<file path="src/rtl/nlfsr_pkg.sv">
// Shared definitions for the NLFSR feedback search:
// FSM encoding, default watchdog limit, saturating increment.
package nlfsr_pkg;

    typedef logic [2:0] state_t;

    localparam state_t S_IDLE     = 3'd0;
    localparam state_t S_CLR      = 3'd1;
    localparam state_t S_WAIT_SEL = 3'd2;
    localparam state_t S_RUN      = 3'd3;
    localparam state_t S_REPORT   = 3'd4;
    localparam state_t S_NEXT     = 3'd5;
    localparam state_t S_DONE     = 3'd6;

    // A full period is 2^size-1 steps; leave a small margin.
    function automatic int unsigned default_timeout(input int unsigned size);
        return (32'd1 << size) + 32'd8;
    endfunction

    function automatic logic [31:0] sat_inc(
        input logic [31:0] v,
        input int unsigned w
    );
        logic [31:0] lim;
        lim = (w >= 32) ? '1 : ((32'd1 << w) - 32'd1);
        return (v >= lim) ? lim : v + 32'd1;
    endfunction

endpackage

</file>
<file path="src/rtl/nlfsr_search_ctrl_if.sv">
// Result port of the NLFSR search sequencer.
// Valid/ready transfer of full-period candidate indices.
interface nlfsr_search_ctrl_if #(
    parameter int unsigned CAND_W = 16
);
    logic              hit_valid;
    logic [CAND_W-1:0] hit_idx;
    logic              hit_ready;

    modport master (
        output hit_valid,
        output hit_idx,
        input  hit_ready
    );

    modport slave (
        input  hit_valid,
        input  hit_idx,
        output hit_ready
    );
endinterface

</file>
<file path="src/rtl/nlfsr_watchdog.sv">
// Clearable, enabled, saturating cycle counter with a
// terminal-count flag at LIMIT-1.
module nlfsr_watchdog
    import nlfsr_pkg::*;
#(
    parameter int unsigned W     = 18,
    parameter int unsigned LIMIT = 65544
) (
    input  logic clk,
    input  logic res,
    input  logic clr,
    input  logic en,
    output logic tc
);

    logic [W-1:0] cnt;

    always_ff @(posedge clk or negedge res) begin
        if (!res) begin
            cnt <= '0;
        end else if (clr) begin
            cnt <= '0;
        end else if (en) begin
            cnt <= W'(sat_inc(32'(cnt), W));
        end
    end

    assign tc = (cnt == W'(LIMIT - 1));

endmodule

</file>
<file path="src/rtl/nlfsr_search_ctrl.sv">
// Sequencer for the exhaustive NLFSR feedback search:
// load candidate, reset/run NLFSR, collect verdict, report hits.
module nlfsr_search_ctrl
    import nlfsr_pkg::*;
#(
    parameter int unsigned SIZE    = 16,
    parameter int unsigned CAND_W  = 16,
    parameter int unsigned TIMEOUT = default_timeout(SIZE)
) (
    input  logic              clk,
    input  logic              res,
    input  logic              start,
    input  logic              abort,
    input  logic [CAND_W-1:0] cand_first,
    input  logic [CAND_W-1:0] cand_last,
    output logic              sel_load,
    output logic [CAND_W-1:0] cand_idx,
    input  logic              sel_done,
    output logic              lfsr_res,
    output logic              lfsr_ena,
    input  logic              lfsr_found,
    input  logic              lfsr_failure,
    nlfsr_search_ctrl_if.master hit,
    output logic              busy,
    output logic              done,
    output logic [CAND_W-1:0] hit_count,
    output logic [CAND_W-1:0] tmo_count
);

    localparam int unsigned WD_W = SIZE + 2;

    state_t            state;
    logic [CAND_W-1:0] last_q;
    logic              hit_valid_q;
    logic [CAND_W-1:0] hit_idx_q;
    logic              wd_clr;
    logic              wd_en;
    logic              wd_tc;

    assign hit.hit_valid = hit_valid_q;
    assign hit.hit_idx   = hit_idx_q;

    // Watchdog restarts on every entry to RUN.
    assign wd_clr = (state == S_WAIT_SEL) && sel_done;
    assign wd_en  = (state == S_RUN);

    nlfsr_watchdog #(
        .W     (WD_W),
        .LIMIT (TIMEOUT)
    ) u_wd (
        .clk (clk),
        .res (res),
        .clr (wd_clr),
        .en  (wd_en),
        .tc  (wd_tc)
    );

    always_ff @(posedge clk or negedge res) begin
        if (!res) begin
            state       <= S_IDLE;
            last_q      <= '0;
            cand_idx    <= '0;
            sel_load    <= 1'b0;
            lfsr_res    <= 1'b0;
            lfsr_ena    <= 1'b0;
            hit_valid_q <= 1'b0;
            hit_idx_q   <= '0;
            busy        <= 1'b0;
            done        <= 1'b0;
            hit_count   <= '0;
            tmo_count   <= '0;
        end else begin
            sel_load <= 1'b0;
            lfsr_res <= 1'b0;
            done     <= 1'b0;
            if (abort && state != S_IDLE) begin
                state       <= S_IDLE;
                busy        <= 1'b0;
                lfsr_ena    <= 1'b0;
                hit_valid_q <= 1'b0;
            end else begin
                unique case (state)
                    S_IDLE: begin
                        if (start) begin
                            last_q    <= cand_last;
                            cand_idx  <= cand_first;
                            hit_count <= '0;
                            tmo_count <= '0;
                            sel_load  <= 1'b1;
                            lfsr_res  <= 1'b1;
                            lfsr_ena  <= 1'b0;
                            busy      <= 1'b1;
                            state     <= S_CLR;
                        end
                    end
                    S_CLR: begin
                        state <= S_WAIT_SEL;
                    end
                    S_WAIT_SEL: begin
                        if (sel_done) begin
                            lfsr_ena <= 1'b1;
                            state    <= S_RUN;
                        end
                    end
                    S_RUN: begin
                        if (lfsr_failure) begin
                            lfsr_ena <= 1'b0;
                            state    <= S_NEXT;
                        end else if (wd_tc) begin
                            tmo_count <= CAND_W'(sat_inc(32'(tmo_count), CAND_W));
                            lfsr_ena  <= 1'b0;
                            state     <= S_NEXT;
                        end else if (lfsr_found) begin
                            hit_count   <= CAND_W'(sat_inc(32'(hit_count), CAND_W));
                            hit_idx_q   <= cand_idx;
                            hit_valid_q <= 1'b1;
                            lfsr_ena    <= 1'b0;
                            state       <= S_REPORT;
                        end
                    end
                    S_REPORT: begin
                        if (hit.hit_ready) begin
                            hit_valid_q <= 1'b0;
                            state       <= S_NEXT;
                        end
                    end
                    S_NEXT: begin
                        if (cand_idx == last_q) begin
                            done  <= 1'b1;
                            state <= S_DONE;
                        end else begin
                            cand_idx <= cand_idx + 1'b1;
                            sel_load <= 1'b1;
                            lfsr_res <= 1'b1;
                            state    <= S_CLR;
                        end
                    end
                    S_DONE: begin
                        busy  <= 1'b0;
                        state <= S_IDLE;
                    end
                    default: begin
                        busy  <= 1'b0;
                        state <= S_IDLE;
                    end
                endcase
            end
        end
    end

endmodule

</file>
<file path="src/flat_wrapper.sv">
// flat-port wrapper written by rule: the top's interface ports become plain ports
module nlfsr_search_ctrl_flat import nlfsr_pkg::*;
#(
    parameter int unsigned SIZE    = 16,
    parameter int unsigned CAND_W  = 16,
    parameter int unsigned TIMEOUT = default_timeout(SIZE)
)
  (clk, res, start, abort, cand_first, cand_last, sel_load, cand_idx, sel_done, lfsr_res, lfsr_ena, lfsr_found, lfsr_failure, busy, done, hit_count, tmo_count, hit_hit_valid, hit_hit_idx, hit_hit_ready);
  nlfsr_search_ctrl_if #(.CAND_W(CAND_W)) hit_i ();
  input  logic clk;
  input  logic res;
  input  logic start;
  input  logic abort;
  input  logic [CAND_W-1:0] cand_first;
  input  logic [CAND_W-1:0] cand_last;
  output logic sel_load;
  output logic [CAND_W-1:0] cand_idx;
  input  logic sel_done;
  output logic lfsr_res;
  output logic lfsr_ena;
  input  logic lfsr_found;
  input  logic lfsr_failure;
  output logic busy;
  output logic done;
  output logic [CAND_W-1:0] hit_count;
  output logic [CAND_W-1:0] tmo_count;
  output wire logic [$bits(hit_i.hit_valid)-1:0] hit_hit_valid;
  output wire logic [$bits(hit_i.hit_idx)-1:0] hit_hit_idx;
  input wire logic [$bits(hit_i.hit_ready)-1:0] hit_hit_ready;
  assign hit_hit_valid = hit_i.hit_valid;
  assign hit_hit_idx = hit_i.hit_idx;
  assign hit_i.hit_ready = hit_hit_ready;
  nlfsr_search_ctrl #(.SIZE(SIZE), .CAND_W(CAND_W), .TIMEOUT(TIMEOUT)) u_core (.clk(clk), .res(res), .start(start), .abort(abort), .cand_first(cand_first), .cand_last(cand_last), .sel_load(sel_load), .cand_idx(cand_idx), .sel_done(sel_done), .lfsr_res(lfsr_res), .lfsr_ena(lfsr_ena), .lfsr_found(lfsr_found), .lfsr_failure(lfsr_failure), .hit(hit_i), .busy(busy), .done(done), .hit_count(hit_count), .tmo_count(tmo_count));
endmodule
</file>
<file path="config.mk">
export PLATFORM = ihp-sg13g2
export DESIGN_NAME = nlfsr_search_ctrl_flat
export DESIGN_NICKNAME = d
export VERILOG_FILES = /design/src/rtl/nlfsr_pkg.sv /design/src/rtl/nlfsr_search_ctrl_if.sv /design/src/rtl/nlfsr_watchdog.sv /design/src/rtl/nlfsr_search_ctrl.sv /design/src/flat_wrapper.sv
export SDC_FILE = /design/constraint.sdc
export NUM_CORES = 1
export LEC_CHECK = 0
export BUFFER_PORTS_ARGS = -buffer_cell sg13g2_buf_4
export CAP_MARGIN = 10
export CORE_MARGIN = 18
export CORE_UTILIZATION = 40
export DETAILED_ROUTE_END_ITERATION = 8
export GPL_TIMING_DRIVEN = 1
export SYNTH_ARGS = -nofsm -noshare
export SYNTH_HDL_FRONTEND = slang
export SYNTH_SLANG_ARGS = --single-unit
</file>
<file path="constraint.sdc">
create_clock -name clk -period 2.1 [get_ports clk]
set_clock_uncertainty 0.1 [all_clocks]
set_input_delay 0.42 -clock clk [delete_from_list [all_inputs] [get_ports clk]]
set_output_delay 0.42 -clock clk [all_outputs]
set_load 0.01 [all_outputs]
</file>
Yosys cells after proc, flatten, opt, wreduce, memory -nomap -nowiden:

Index checks and enable logic that the tools add are counted.

* input port bits: 40
* register bits after elaboration: 106
* logic and storage cells: 110

* bitwise gates (word level): 3
* add/sub/neg operators: 4
* magnitude comparators: 3
* equal/unequal tests: 21
* mux-type cells: 48
* reduce and logical (&&, ||, !) cells: 19

Operator list (number)
* $mux 16: 10
* $pmux 16 s2: 3
* $mux 18: 3
* $add 16x1->16 const B: 3
* $ge 16x16->1 const B: 2
* $mux 3: 8
* $mux 1: 19
* $add 18x1->18 const B: 1
* $eq 18x17->1 const B: 1
* $ge 18x18->1 const B: 1
* $pmux 3 s6: 1
* $eq 16x16->1: 1
* $ne 3x2->1 const B: 5
* $reduce_and 5->1: 3
* $reduce_and 4->1: 3
* $ne 2x2->1 const B: 5
* $eq 3x2->1 const B: 2
* $eq 3x3->1 const B: 2
* $pmux 1 s2: 3
* $reduce_and 6->1: 1
* $reduce_bool 2->1: 3
* $reduce_bool 3->1: 2
* $ne 5x3->1 const B: 1
* $reduce_or 5->1: 1
* other kinds (10): 14

Logic depth before layout (Yosys ltp):

Gate-level depths: netlist (run 1).

* depth in word-level cells: 6
* mapped depth: 10
* depth with buffers taken out: 6

By module:

Synthesis (run 1) repeated with hierarchy kept, for this count alone.

* cell total of the unflattened synthesis: 635
* area total of the unflattened synthesis: 10536.0 um^2

By module, submodules not included
* nlfsr_search_ctrl: times used 1, area an instance 8821.4 um^2, cells each 529
* nlfsr_watchdog: times used 1, area an instance 1714.6 um^2, cells each 106

Worst setup path before layout (run 1):

No wires, ideal clock.

* kind: reg-to-reg
* start: register u_core.tmo_count[4]
* end: register u_core.tmo_count[9]
* path slack: 0.521 ns
* library setup time: 0.131 ns
* required time: 1.869 ns
* stages on the path, launching flop included: 10
* buffers on the path: 3
* data arrival time: 1.348 ns
* cell sequence: dfrbpq_1 -> nand4_1 -> nor4_2 -> and4_1 -> buf_8 -> and4_1 -> buf_8 -> buf_16 -> a21oi_1 -> o21ai_1

* word-level cells in the longest chain between the ends: 5
* elaborated cells on any way between the ends: 6
* those cells by class: add/sub: 1; order compare: 1; mux: 4

RTL lines
* from (decl): RTL line nlfsr_search_ctrl.sv:27 `output logic [CAND_W-1:0] tmo_count`
* from (signal assigned): RTL line nlfsr_search_ctrl.sv:110 `tmo_count <= CAND_W'(sat_inc(32'(tmo_count), CAND_W));`
* $add 16x1->16 or $ge 16x16->1 (tied branches): RTL line nlfsr_pkg.sv:26 `return (v >= lim) ? lim : v + 32'd1;`
* $mux 16 *: RTL line nlfsr_pkg.sv:26
* $mux 16 *: RTL line nlfsr_search_ctrl.sv:109 `end else if (wd_tc) begin`
* $mux 16 *: RTL line nlfsr_search_ctrl.sv:106 `if (lfsr_failure) begin`
* $pmux 16 s2 *: RTL line nlfsr_search_ctrl.sv:82 `unique case (state)`

Mark *: on every way between the ends. The rest lies on a longest branch, timed or not. The select of a mux whose other input is x is not followed.
A chain may end at the register's enable or synchronous reset.

Final worst setup path (run 1):

* start: register u_core.tmo_count[3]
* end: register u_core.tmo_count[4]

The elaborated chain is that of the path after synthesis.

==> results of run 1 <==
## kinds of logic (layout without fill, tap and decap cells)
| family | Yosys count | count (layout) |
|---|---|---|
| AND/OR/NAND/NOR | 236 | 236 |
| multiplexers | 28 | 28 |
| XOR/XNOR | 16 | 16 |
| flip-flops | 106 | 106 |
| buffers and inverters | 82 | 237 |
| AO/OA/AOI/OAI | 179 | 179 |
## worst min-delay path, delay by kind of cell (launching register included)
kind	cells	cell delay [ps]
flip-flops	1	180
AO/OA/AOI/OAI	1	50
AND/OR/NAND/NOR	1	40
## metrics by stage
stage	utilization, %	total power (µW)	hold slack [ps]	cells	instance area [µm²]
2_1_floorplan	-	4729	171.8	647	10600
6_report	50.38	7201	206.8	802	12980
3_3_place_gp	47.34	5456	189.6	779	12190
5_1_grt	50.38	7506	168.3	802	12980
3_5_place_dp	47.34	5490	198.5	779	12190
4_1_cts	50.38	7247	181.0	802	12980
## worst paths after layout
check / endpoint / slack [ps] / cells after the start
worst max-delay path: u_core.tmo_count[4]$_DFFE_PN0P_ / 220 / 7
worst min-delay path: u_core.hit.hit_idx[7]$_DFFE_PN0P_ / 210 / 2
worst max register to register: u_core.tmo_count[4]$_DFFE_PN0P_ / 220 / 7
worst min register to register: u_core.hit.hit_idx[7]$_DFFE_PN0P_ / 210 / 2
max in group asynchronous: u_core.hit_count[3]$_DFFE_PN0P_ / 1120 / 3
min in group asynchronous: u_core.cand_idx[3]$_DFFE_PN0P_ / 230 / 1
## flip-flops by register name, indices dropped and copies added, names as in the netlist
name                  count
u_core.u_wd.cnt          18
u_core.cand_idx          16
u_core.hit.hit_idx       16
u_core.hit_count         16
u_core.last_q            16
u_core.tmo_count         16
u_core.state              3
u_core.busy               1
u_core.done               1
u_core.hit.hit_valid      1
u_core.lfsr_ena           1
u_core.sel_load           1
## power by group
part	total, µW	switching [µW]	internal (µW)
clock network	1740	588	1150
logic	1670	803	865
registers	3800	339	3460
total	7200	1730	5470
## area by class of cell
class                      count  area, µm²  share of cell area (%)
clock inverter                 6      32.66                  0.2517
timing repair buffer         182       2125                   16.37
multi-input combinational    459       4703                   36.24
sequential                   106       5193                   40.02
clock buffer                  17      749.3                   5.775
inverter                      32      174.2                   1.342
## cells in the final DEF (no fill, tap or decap), drive strengths merged
cell / Yosys / final
buf: 50 / 199
dfrbpq: 106 / 106
o21ai: 81 / 81
a21oi: 56 / 56
nor2: 43 / 43
inv: 32 / 38
nand2: 37 / 37
nand3: 33 / 33
mux2: 28 / 28
a21o: 26 / 26
nor3: 21 / 21
nand2b: 19 / 19
xor2: 16 / 16
and2: 16 / 16
a22oi: 14 / 14
nand4: 12 / 12
and4: 12 / 12
nor4: 12 / 12
or2: 10 / 10
nor2b: 7 / 7
and3: 6 / 6
or4: 5 / 5
nand3b: 2 / 2
a221oi: 2 / 2
or3: 1 / 1
## routing by layer
| metal | part of all wire [%] | up-vias |
|---|---|---|
| Metal1 | - | 2669 |
| Metal2 | 53 | 2437 |
| Metal3 | 44 | 143 |
| Metal4 | 2.9 | 0 |
| Metal5 | 0 | - |
==> reports/qor.txt, run 1 <==
Status - finished with violations
Failing checks - max-fanout violations
Metal2 WL - 12500 µm
Worst path cell trace - nand4_1 > nor4_2 > and4_1 > and4_1 > buf_1 > a21oi_1 > o21ai_1
Slowest cell on the critical path - and4_1
Area grow syn2layout - 22.38%
Core Area - 0.02576 mm²
Routed vias - 5249
Multiplexer share of the synthesized area - 4.791%
CP Max Fanout - 7
WP buf/inv - 1
Drt first pass iters - 4
Synth Register Bits - 106
Initial Util - 41.17%
Initial antenna violation count - 0
# rows - 42
ANT nets after route - 0
Sequential area share after synthesis - 48.98%
Dominant cell type by area after synthesis - dfrbpq_1
Routing usage on Metal2 - 20.37%
Reg clk slew, reported paths - 30 ps
I/O Pins - 110
GP Congestion - 0.5108
Synth Instances - 647
DRT Wirelength - 23420 µm
Xor/xnor cell area share of the yosys netlist - 2.190%
Die Height - 198.8 µm
Metal3 Use GR - 12.25%
Hold Buf Count CTS - 0
Slew Viols, Final - 0
Post-CTS setup buffer count - 0
Syn_nets - 687
Final Cycle Share - 89.39%
Synth top area share - 48.98%
Setup Viol. Count Final - 0
Clock sink count - 106
Hold/Removal Path Class - register to register
Final nets - 838
# fillers - 1459
Top cells by area, synth - dfrbpq_1, o21ai_1, a21oi_1
CTS tree - built
Fin crit period - 1877 ps
Syn_area_per_cell - 16.39 µm²
Metal4 wire length - 668 µm
Synthesized area - 0.01060 mm²
Setup_tns - 0 ps
Cell variety after synth - 32
Worst Tran Pin Value - 420.1 ps
Worst setup SP type - register
Primary FF master, synth - dfrbpq_1
Final hold vios - 0
Simple-gate share of the synthesized area - 20.83%
Cts bufs inserted - 17
Max Cap Viol - 0
First-pass GRT wire length - 36420 µm
Die area - 0.03953 mm²
Synth Warn # - 1
Critical Path Source - u_core.tmo_count[3]$_DFFE_PN0P_
Slack of the critical path - 222.9 ps
Initial DRC Count - 288
Metal3 WL - 10250 µm
# Taps - 0
Compound-Gate Fraction of Synth Area - 16.54%
GRT Total Usage - 7.936%
Unrepaired setup endpoints after global routing - no
Worst setup EP type - register
Max-fanout violation count - 1
H-tree levels - 4
Worst r2r src - u_core.tmo_count[3]$_DFFE_PN0P_
Most common cell in the netlist - dfrbpq_1
Setup slack at placement - 276.9 ps
Fmax - 0.5327 GHz
Top Usage Layer GRT - Metal2
Worst Hold Launch - u_core.hit.hit_idx[7]$_DFFE_PN0P_
PortBufs - 109
WP data required - 2160 ps
Metal4 GRT Util - 0.01125%
Antenna cell count - 0
Max Root-Sink Buffers - 2
Max_slew headroom - 83.25%
Via/cell ratio - 6.545
Die X - 198.8 µm
Max stage delay on crit path - 300 ps
Grt ovf - 0
Pwr dens - 554.9 mW/mm²
Kind of critical path - register to register
Leak pwr - 0.8879 µW
Detailed placement HPWL - 18360 µm
Share of layout cells above drive strength 1 - 16.96%
CTS resizes - 0
Largest family of logic cells by synthesized area - simple AND/OR/NAND/NOR gates
Most used cell, CP - and4_1
Vias in the first global route - 5430
Post-synth top cells - dfrbpq_1, o21ai_1, a21oi_1
Largest net degree at the start of global routing - 17
Residual DRC - 0
Clk root buf - buf_8
Worst Path Arrival - 1940 ps
Clk Latency, worst-skew pair - 300 ps
Avg WL per Cell - 29.21 µm
Cell family with most CP delay - simple AND/OR/NAND/NOR gates
Max IR drop VDD - 9.415 mV
Power figures use the tool's default switching activity.
==> inputs of run 2 (changes only) <==
PLACE_DENSITY = 0.72   (was not set)
==> reports/qor.txt, run 2 (synthesis gave the netlist of run 1 again) <==
DRT Wirelength - 23030 µm
Worst setup EP type - register
Setup_tns - 0 ps
Max stage delay on crit path - 260 ps
Die Height - 198.8 µm
Worst setup SP type - register
Final hold vios - 0
GP Congestion - 0.4984
GRT Total Usage - 7.815%
Final Cycle Share - 88.46%
Pwr dens - 559.1 mW/mm²
Cts bufs inserted - 17
Switching power of the nets - 1757 µW
H-tree levels - 4
Kind of critical path - register to register
Register Area - 0.005193 mm²
Final Instance Area - 0.01295 mm²
Area grow syn2layout - 22.16%
Most frequent cells in the layout - buf_4, dfrbpq_1, o21ai_1, buf_1, a21oi_1
Setup Viol. Count Final - 0
Worst Tran Pin Value - 410.0 ps
Fin crit period - 1858 ps
Max reg flops - 18
Largest net degree at the start of global routing - 17
Die area - 0.03953 mm²
Max_slew headroom - 83.65%
Avg WL per Cell - 28.93 µm
Max IR drop VDD - 9.068 mV
Metal3 WL - 10360 µm
Antenna cell count - 0
Share of layout cells above drive strength 1 - 17.84%
Max-fanout violation count - 1
Hold Path Stages - 2
CP Max Fanout - 8
Reg clk slew, reported paths - 30 ps
Failing checks - max-fanout violations
Core Area - 0.02576 mm²
WP buf/inv - 3
Combinational power share - 23.6%
Seq pwr share - 52.6%
Fmax - 0.5383 GHz
Cell family with most CP delay - buffers and inverters
P_int - 5484 µW
Detailed placement HPWL - 18340 µm
# rows - 42
Grt ovf - 0
Worst path cell trace - buf_2 > nor3_1 > nand2_1 > o21ai_1 > buf_1 > buf_1 > o21ai_1 > a22oi_1
# Taps - 0
Post-CTS setup buffer count - 0
Initial antenna violation count - 0
Final nets - 832
Clk Latency, worst-skew pair - 300 ps
First-pass GRT wire length - 36100 µm
WP data required - 2160 ps
PortBufs - 109
Worst r2r src - u_core.state[2]$_DFFE_PN0P_
Unrepaired setup endpoints after global routing - no
# fillers - 1448
Cell Area, Placed - 0.01217 mm²
Clock power share - 23.8%
Critical Path Source - u_core.state[2]$_DFFE_PN0P_
ANT nets after route - 0
Via/cell ratio - 6.612
R2R cell count - 8
Crit path depth - 8
Commonest non-fill, non-tap cell in the layout - buf_4
Hold Buf Count CTS - 0
Initial DRC Count - 316
Slowest cell on the critical path - nand2_1
Status - finished with violations
Sw frac - 24.26%
Register with the most flip-flops - u_core.u_wd.cnt
Drt first pass iters - 4
Vias in the first global route - 5251
Die X - 198.8 µm
Clock sink count - 106
Slew Viols, Final - 0
Worst Path Arrival - 1920 ps
Clk root buf - buf_8
Max Root-Sink Buffers - 2
Multi-input logic area - 0.004703 mm²
Initial Util - 41.17%
Leak pwr - 0.8909 µW
Metal2 WL - 12010 µm
CTS tree - built
Hold/Removal Path Class - register to register
Worst Hold Launch - u_core.hit.hit_idx[0]$_DFFE_PN0P_
Max Cap Viol - 0
Residual DRC - 0
I/O Pins - 110
Metal4 wire length - 663 µm
Routed vias - 5263
CTS resizes - 0
[run 2: cell types whose count changed in the layout (fill, tap and decap cells not counted), sizes merged]
cell,before,now
buf,199,193
[run 2: final timing paths]
kind / to / slack, ps
worst max-delay path: u_core.cand_idx[3]$_DFFE_PN0P_ / 240
worst min-delay path: u_core.hit.hit_idx[0]$_DFFE_PN0P_ / 200
worst max register to register: u_core.cand_idx[3]$_DFFE_PN0P_ / 240
worst min register to register: u_core.hit.hit_idx[0]$_DFFE_PN0P_ / 200
max in group asynchronous: u_core.hit_count[5]$_DFFE_PN0P_ / 1100
min in group asynchronous: u_core.last_q[12]$_DFFE_PN0P_ / 220
[run 2: area by class of cell]
type / instances / share of cell area [%]
multi-input cells: 459 / 36.31
flip-flops and latches: 106 / 40.09
clock inverters: 6 / 0.2521
inverters: 32 / 1.345
clock buffers: 17 / 5.785
repair buffers: 176 / 16.22
[run 2: worst min-delay path: cells and delay by family, from the launching register on]
family          cells  cell delay [ps]
compound gates      1               40
simple gates        1               40
flops               1              180
[run 2: layer usage]
layer	vias to the layer above	GRT usage, %	share of wire [%]
Metal1	2658	-	-
Metal2	2456	19.82	52
Metal3	149	12.26	45
Metal4	0	0	2.9
Metal5	-	0	0
[run 2: through the flow]
stage / worst slack, ps / std cells / hold WS (ps) / utilization, % / power (µW)
after CTS: 247.5 / 796 / 178.6 / 50.29 / 7281
final: 242.2 / 796 / 202.1 / 50.29 / 7241
after global placement: 330.9 / 773 / 182.0 / 47.25 / 5469
after floorplan: 520.9 / 647 / 171.8 / - / 4729
after global routing: 52.66 / 796 / 163.1 / 50.29 / 7545
after detailed placement: 269.7 / 773 / 195.1 / 47.25 / 5529
[run 2: power groups by stage]
stage	combinational (µW)	clock (µW)	sequential, µW
after CTS	1720	1750	3810
after global routing	1860	1830	3860
final	1710	1720	3810
after global placement	1660	0	3810
after detailed placement	1700	0	3830
after floorplan	994	0	3730
